$ cat config.mk
export PLATFORM = ihp-sg13g2
export DESIGN_NAME = instr_fetch_unit
export DESIGN_NICKNAME = d
export VERILOG_FILES = /design/src/rtl/instr_fetch_unit.sv
export SDC_FILE = /design/constraint.sdc
export NUM_CORES = 1
export LEC_CHECK = 0
export BUFFER_PORTS_ARGS = -buffer_cell sg13g2_buf_2
export CORE_MARGIN = 24
export CORE_UTILIZATION = 45
export DETAILED_ROUTE_END_ITERATION = 16
export GPL_TIMING_DRIVEN = 1
export PLACE_DENSITY = 0.71
export SYNTH_ARGS = -nofsm -noshare
export SYNTH_HDL_FRONTEND = slang
export SYNTH_SLANG_ARGS = --single-unit
$ cat constraint.sdc
create_clock -name clock -period 1.5 [get_ports clock]
set_clock_uncertainty 0.05 [all_clocks]
set_input_delay 0.225 -clock clock [delete_from_list [all_inputs] [get_ports clock]]
set_output_delay 0.225 -clock clock [all_outputs]
set_load 0.005 [all_outputs]
$ cat src/rtl/instr_fetch_unit.sv
// Instruction fetch responder: req/ack read of program memory into IR.
// Watchdog-bounded wait; PC redirects are deferred while a read is in flight.
module instr_fetch_unit #(
  parameter int unsigned          ADDR_W     = 8,
  parameter int unsigned          DATA_W     = 8,
  parameter logic [ADDR_W-1:0]    RESET_PC   = '0,
  parameter int unsigned          TIMEOUT    = 16,
  parameter logic [DATA_W-1:0]    ERR_OPCODE = 8'hFF
) (
  input  logic              clock,
  input  logic              reset,
  input  logic              ir_load,
  input  logic              pc_load,
  input  logic [ADDR_W-1:0] pc_load_value,
  output logic [DATA_W-1:0] ir,
  output logic              ir_valid,
  output logic              busy,
  output logic              fetch_err,
  output logic [ADDR_W-1:0] pc,
  output logic [ADDR_W-1:0] mem_addr,
  output logic              mem_rd_req,
  input  logic              mem_rd_ack,
  input  logic [DATA_W-1:0] mem_rd_data
);

  localparam int unsigned CNT_W = $clog2(TIMEOUT + 1);
  localparam logic [CNT_W-1:0] CNT_LAST = CNT_W'(TIMEOUT - 1);

  typedef enum logic [1:0] {
    IDLE = 2'd0,
    REQ  = 2'd1,
    DONE = 2'd2
  } state_t;

  state_t             r_state;
  logic [ADDR_W-1:0]  r_pc;
  logic [ADDR_W-1:0]  r_pend_pc;
  logic               r_pend;
  logic [DATA_W-1:0]  r_ir;
  logic               r_ir_valid;
  logic               r_err;
  logic               r_req;
  logic [CNT_W-1:0]   r_cnt;

  logic               w_tmo;
  logic [ADDR_W-1:0]  w_exit_pc;

  assign w_tmo = (r_cnt == CNT_LAST);

  // Newest redirect wins, including one arriving on the exit cycle itself.
  always_comb begin
    w_exit_pc = r_pc;
    if (pc_load)
      w_exit_pc = pc_load_value;
    else if (r_pend)
      w_exit_pc = r_pend_pc;
    else if (mem_rd_ack)
      w_exit_pc = r_pc + 1'b1;
  end

  always_ff @(posedge clock) begin
    if (reset) begin
      r_state    <= IDLE;
      r_pc       <= RESET_PC;
      r_pend_pc  <= '0;
      r_pend     <= 1'b0;
      r_ir       <= '0;
      r_ir_valid <= 1'b0;
      r_err      <= 1'b0;
      r_req      <= 1'b0;
      r_cnt      <= '0;
    end else begin
      r_ir_valid <= 1'b0;
      unique case (r_state)
        IDLE: begin
          if (pc_load)
            r_pc <= pc_load_value;
          if (ir_load) begin
            r_state <= REQ;
            r_req   <= 1'b1;
            r_cnt   <= '0;
            r_err   <= 1'b0;
          end
        end
        REQ: begin
          if (pc_load) begin
            r_pend    <= 1'b1;
            r_pend_pc <= pc_load_value;
          end
          if (mem_rd_ack || w_tmo) begin
            r_state    <= DONE;
            r_req      <= 1'b0;
            r_ir_valid <= 1'b1;
            r_pend     <= 1'b0;
            r_pc       <= w_exit_pc;
            if (mem_rd_ack) begin
              r_ir <= mem_rd_data;
            end else begin
              r_ir  <= ERR_OPCODE;
              r_err <= 1'b1;
            end
          end else begin
            r_cnt <= r_cnt + 1'b1;
          end
        end
        DONE: begin
          if (pc_load)
            r_pc <= pc_load_value;
          r_state <= IDLE;
        end
        default: r_state <= IDLE;
      endcase
    end
  end

  assign ir         = r_ir;
  assign ir_valid   = r_ir_valid;
  assign busy       = (r_state != IDLE);
  assign fetch_err  = r_err;
  assign pc         = r_pc;
  assign mem_addr   = r_pc;
  assign mem_rd_req = r_req;

endmodule

==> run_results.csv, run 1 <==
group,metric,value,unit
global_routing,antenna_found_initial,0,
pwr,vdd_drop_max,4.54,mV
detailed_routing,remaining_drc_errors,0,
clock_network,ctsRootBufferMaster,"buf_4",
min_path,min_path_type,"input port to flop",
sta,fmax,824,MHz
floorplan,initial_utilization,0.471,
sta,fin_crit,1.21,ns
finish,diodes,0,
sta,tns,0,ns
flow_run,maxCapViolations,0,
sta,maxSlewHeadroom,0.905,
floorplan,num_rows,22,
floorplan,core,0.00722,mm²
worst_setup_path,r2r_slack,0.29,ns
detailed_routing,num_vias,1699,
worst_setup_path,cp.arrival,1.26,ns
synthesis,yosysSeqAreaShare,0.503,
place,io_buffers,48,
clock_network,ctsHoldBuffers,0,
sta,setup_viol,0,
detailed_routing,wl_per_cell,21.8,µm
floorplan,fp.dieH,135,µm
pwr,p_leak,205,nW
detailed_routing,first_pass_iters,4,
synthesis,yosys_warnings,1,
clock_network,ctsResizeCount,0,
worst_setup_path,worstSetupPathType,"flop to flop",
finish,nets,334,
detailed_routing,drt_wl_total,6880,µm
synthesis,netlist_area,0.00341,mm²
pwr,power_density,479,mW/mm²
synthesis,synth.ff_latch_count,35,
sta,drv_fanout,0,
detailed_routing,avgViaCountPerCell,5.38,
clock_network,cts_setup_buffers,0,
floorplan,ioPinCount,49,
global_routing,grt_pass1_vias,1822,
clock_network,clk_latency,0.23,ns
clock_network,cts_made_buffers,9,
clock_network,clk_pin_slew,0.04,ns
sta,worst-slew-pin-transition,0.238,ns
outcome,outcome,"finished, final reports clean",
clock_network,htree_levels,3,
floorplan,die_area,0.0182,mm²
global_routing,grt_max_degree,9,
synthesis,syn_avg_cell_area,15.3,µm²
floorplan,die_width,135,µm
finish,drive_gt1_frac,0.215,
synthesis,synth_cells,222,
worst_setup_path,crit_path_end_kind,"flop",
clock_network,clk_path_buf_depth,2,
global_routing,grt-ovfl-total,0,
synthesis,synthDistinctLibCells,31,
clock_network,cts_tree,"built",
worst_setup_path,worstSetupStartpointType,"flop",
finish,nFillCells,404,
finish,area_delta_synth_final,23.7,%
sta,hold_slack,0.135,ns
detailed_routing,drtIter0Drc,84,
worst_setup_path,critical_path_required,1.54,ns
floorplan,n_tap_cell,0,
global_routing,grt_pass1_wl,10800,µm
place,dpl.hpwl,5560,µm
sta,final-max-slew-violation-count,0,
sta,period_share,0.809,
global_routing,grtUsageTotal,0.0537,
place,place_congestion,0.499,
clock_network,cts.sinks,35,
worst_setup_path,crit_path_max_fanout,8,
sta,rsz0062_at_grt,"no",
sta,finalHoldViolations,0,
detailed_routing,postRouteAntennaNets,0,
## registers in the layout, indices dropped and copies added (netlist names)
| register | count |
|---|---|
| mem_addr | 8 |
| mem_rd_req | 1 |
| r_pend_pc | 8 |
| ir_valid | 1 |
| r_cnt | 5 |
| fetch_err | 1 |
| ir | 8 |
| r_state | 2 |
| r_pend | 1 |
## where the power goes
part,internal (mW),total (mW),switching [mW]
clock,0.229,0.449,0.219
combinational,0.0963,0.214,0.118
sequential,1.32,1.35,0.0314
## path summary, 6_finish.rpt
| check | start | endpoint | depth (start not counted) |
|---|---|---|---|
| hold reg to reg | fetch_err$_SDFFE_PP0P_ | fetch_err$_SDFFE_PP0P_ | 2 |
| setup reg to reg | r_cnt[0]$_SDFFE_PP0P_ | mem_addr[3]$_SDFFE_PP0P_ | 6 |
| hold / removal | pc_load_value[7] | r_pend_pc[7]$_SDFFE_PP0P_ | 3 |
| setup / recovery | r_cnt[0]$_SDFFE_PP0P_ | mem_addr[3]$_SDFFE_PP0P_ | 6 |
## cells by family (layout without fill, tap and decap cells)
family                 after synthesis  count (layout)  synth area share
multiplexers                         4               4            0.0213
other                                1              35           0.00213
AND/OR/NAND/NOR                     84              84             0.208
AO/OA/AOI/OAI                       67              67             0.190
buffers and inverters               27              87            0.0575
XOR/XNOR                             4               4            0.0170
flip-flops                          35              35             0.503
## layer usage
| layer | GRT usage | vias up | wire length, µm |
|---|---|---|---|
| Metal1 | - | 928 | - |
| Metal2 | 0.127 | 739 | 3520 |
| Metal3 | 0.0902 | 32 | 3210 |
| Metal4 | 0.00256 | 0 | 153 |
| Metal5 | 0 | - | 0 |
## cell usage in the layout (no fill, tap or decap)
master,n
and3_1,1
and4_2,1
nor2b_1,1
nor2_1,24
and4_1,2
a21o_1,2
or2_1,2
dfrbpq_1,35
nand2b_1,3
nand4_1,2
nor2_2,4
and2_1,3
inv_1,16
o21ai_1,28
xnor2_1,2
a21oi_1,29
xor2_1,2
buf_4,9
a221oi_1,2
nand2_2,1
buf_1,14
a22oi_1,3
nand3_1,2
tiehi,35
nor4_1,1
nor2b_2,2
a21oi_2,3
mux2_1,4
nor3_1,6
buf_2,48
nand2_1,29
## synth_stat cells
cell / count / area [µm²]
and4_2: 1 / 16.3
nor2b_2: 2 / 25.4
and4_1: 2 / 29.0
nor2b_1: 1 / 9.07
nor4_1: 1 / 10.9
a221oi_1: 2 / 29.0
buf_4: 2 / 29.0
and2_1: 3 / 27.2
a21o_1: 2 / 25.4
and3_1: 1 / 12.7
a22oi_1: 3 / 32.5
dfrbpq_1: 35 / 1710
nor2_2: 4 / 43.5
nand2b_1: 3 / 27.2
inv_1: 11 / 59.9
a21oi_1: 29 / 263
nand2_2: 1 / 10.9
nand3_1: 2 / 18.1
xor2_1: 2 / 29.0
nand2_1: 29 / 210
nor2_1: 24 / 174
mux2_1: 4 / 72.6
a21oi_2: 3 / 43.5
tiehi: 1 / 7.26
buf_1: 11 / 79.8
o21ai_1: 28 / 254
nand4_1: 2 / 21.8
xnor2_1: 2 / 29.0
nor3_1: 6 / 54.4
or2_1: 2 / 18.1
buf_2: 3 / 27.2
## critical path, cell delays in order, from the launching register on
cell and delay, ns:
dfrbpq_1 0.24, and4_2 0.24, a21oi_2 0.10, nor2b_2 0.10, buf_1 0.18, o21ai_1 0.09
a21oi_1 0.08
## metrics by stage
step,util,setup slack [ns],total power [mW],instances,cell area [µm²]
2_1_floorplan,-,0.484,1.49,256,3650
3_3_place_gp,0.561,0.356,1.58,302,4050
3_5_place_dp,0.561,0.329,1.58,302,4050
4_1_cts,0.583,0.301,2.03,316,4210
5_1_grt,0.583,0.227,2.11,316,4210
6_report,0.583,0.286,2.02,316,4210
## layout make-up
type | count | area, µm² | share of cell area
Tie cell | 35 | 254 | 0.0603
Clock buffer | 9 | 131 | 0.0310
Clock inverter | 5 | 27.2 | 0.00646
Timing Repair Buffer | 62 | 537 | 0.128
Sequential cell | 35 | 1710 | 0.407
Multi-Input combinational cell | 159 | 1490 | 0.353
Inverter | 11 | 59.9 | 0.0142
Power figures use the tool's default switching activity.
==> inputs of run 2 (changes only) <==
PLACE_DENSITY = 0.74   (was 0.71)
clock period = 1.1 ns   (was 1.5 ns; I/O delays follow)
==> run_results.csv, run 2 (synthesized netlist as in run 1, its figures left out) <==
group,metric,value,unit
sta,maxSlewHeadroom,0.931,
sta,setup_viol,0,
finish,nets,348,
worst_setup_path,worstSetupStartpointType,"flop",
floorplan,die_width,135,µm
worst_setup_path,critical_path_required,1.14,ns
place,io_buffers,48,
global_routing,grt_pass1_wl,10700,µm
clock_network,ctsRootBufferMaster,"buf_4",
min_path,min_path_type,"input port to flop",
outcome,outcome,"finished, final reports clean",
global_routing,busiest_layer,"Metal2",
finish,drive_gt1_frac,0.242,
finish,final_common_cell,"buf_2",
detailed_routing,drt_wl_total,6750,µm
worst_setup_path,crit_path_end_kind,"flop",
detailed_routing,avgViaCountPerCell,5.25,
detailed_routing,num_vias,1734,
place,dpl.hpwl,5450,µm
clock_network,clk_pin_slew,0.04,ns
clock_network,cts.sinks,35,
floorplan,core,0.00722,mm²
detailed_routing,wl_per_cell,20.5,µm
finish,area_delta_synth_final,28.3,%
sta,worst_slack,0.0599,ns
detailed_routing,metal2_length,3390,µm
global_routing,grt_max_degree,9,
flow_run,maxCapViolations,0,
floorplan,ioPinCount,49,
worst_setup_path,worstSetupPathType,"flop to flop",
sta,final-max-slew-violation-count,0,
sta,finalHoldViolations,0,
global_routing,grt_pass1_vias,1770,
global_routing,use_metal3,0.0879,
clock_network,clk_latency,0.23,ns
detailed_routing,metal3_wirelength,3210,µm
detailed_routing,first_pass_iters,5,
worst_setup_path,crit_path_max_fanout,5,
pwr,power_density,637,mW/mm²
floorplan,fp.dieH,135,µm
global_routing,grt-ovfl-total,0,
pwr,total_power,2.78,mW
clock_network,cts_made_buffers,9,
global_routing,antenna_found_initial,0,
place,place_inst,314,
clock_network,ctsHoldBuffers,0,
place,pre_cts_slack,0.0387,ns
detailed_routing,remaining_drc_errors,0,
pwr,vdd_drop_max,8.55,mV
floorplan,num_rows,22,
sta,fin_crit,1.04,ns
detailed_routing,drtIter0Drc,93,
sta,worst-slew-pin-transition,0.173,ns
clock_network,htree_levels,3,
global_routing,gr-usage-metal2,0.128,
finish,layout_common_cells,"55 x buf_2, 35 x tiehi, 34 x dfrbpq_1",
sta,drv_fanout,0,
pwr,p_leak,198,nW
sta,rsz0062_at_grt,"yes",
finish,finalNonFillerCells,330,
detailed_routing,dr_wl_metal4,155,µm
place,place_congestion,0.499,
floorplan,initial_utilization,0.471,
finish,diodes,0,
sta,period_share,0.946,
global_routing,grtUsageTotal,0.0529,
sta,fmax,961,MHz
detailed_routing,postRouteAntennaNets,0,
worst_setup_path,cp.arrival,1.08,ns
finish,utilization,0.605,
global_routing,grtUsagemetal4,0,
clock_network,cts_tree,"built",
floorplan,n_tap_cell,0,
clock_network,clk_path_buf_depth,2,
floorplan,die_area,0.0182,mm²
==> run 2: cell types whose count changed in the layout (fill, tap and decap cells not counted), sizes merged <==
cell and delta:
buf +14
==> run 2: metrics by stage <==
stage	setup TNS, ns	hold WS [ns]	instance area, µm²
detailed placement	0	0.238	4190
global route	-0.0136	0.0678	4370
finish	0	0.0751	4370
CTS	0	0.0690	4340
global placement	0	0.231	4190
floorplan	0	0.221	3650
==> run 2: worst paths after layout <==
kind	from	to	slack (ns)	cells past startpoint
worst max register to register	r_cnt[3]$_SDFFE_PP0P_	r_cnt[1]$_SDFFE_PP0P_	0.06	6
worst min-delay path	pc_load_value[3]	r_pend_pc[3]$_SDFFE_PP0P_	0.08	3
worst min register to register	fetch_err$_SDFFE_PP0P_	fetch_err$_SDFFE_PP0P_	0.25	2
worst max-delay path	r_cnt[3]$_SDFFE_PP0P_	r_cnt[1]$_SDFFE_PP0P_	0.06	6
==> run 2: report_power, final <==
part | switching (mW) | internal [mW] | total, mW
sequential | 0.0304 | 1.80 | 1.83
clock | 0.310 | 0.313 | 0.623
combinational | 0.174 | 0.152 | 0.326
total | 0.515 | 2.27 | 2.78
==> run 2: metal layers <==
| layer | up-vias | part of all wire |
|---|---|---|
| Metal5 | - | 0 |
| Metal3 | 41 | 0.48 |
| Metal1 | 953 | - |
| Metal2 | 740 | 0.50 |
| Metal4 | 0 | 0.023 |
==> run 2: worst max-delay path, stage by stage, from the launching register on <==
cell	delay, ns
dfrbpq_1	0.20
and4_2	0.21
a21oi_2	0.09
buf_2	0.12
nand2_1	0.05
nand3_1	0.09
a21oi_1	0.11
==> run 2: timing repair <==
action,in CTS,in global routing
hold endpoints to repair,0,0
setup buffers,0,2
endpoints found under the setup margin,0,28
resized for setup,0,6
==> run 2: layout make-up <==
type / instances / area, µm²
fillers: 404 / 2860
flip-flops and latches: 35 / 1720
multi-input cells: 159 / 1490
repair buffers: 76 / 691
tie cells: 35 / 254
clock buffers: 9 / 131
inverters: 11 / 59.9
clock inverters: 5 / 27.2
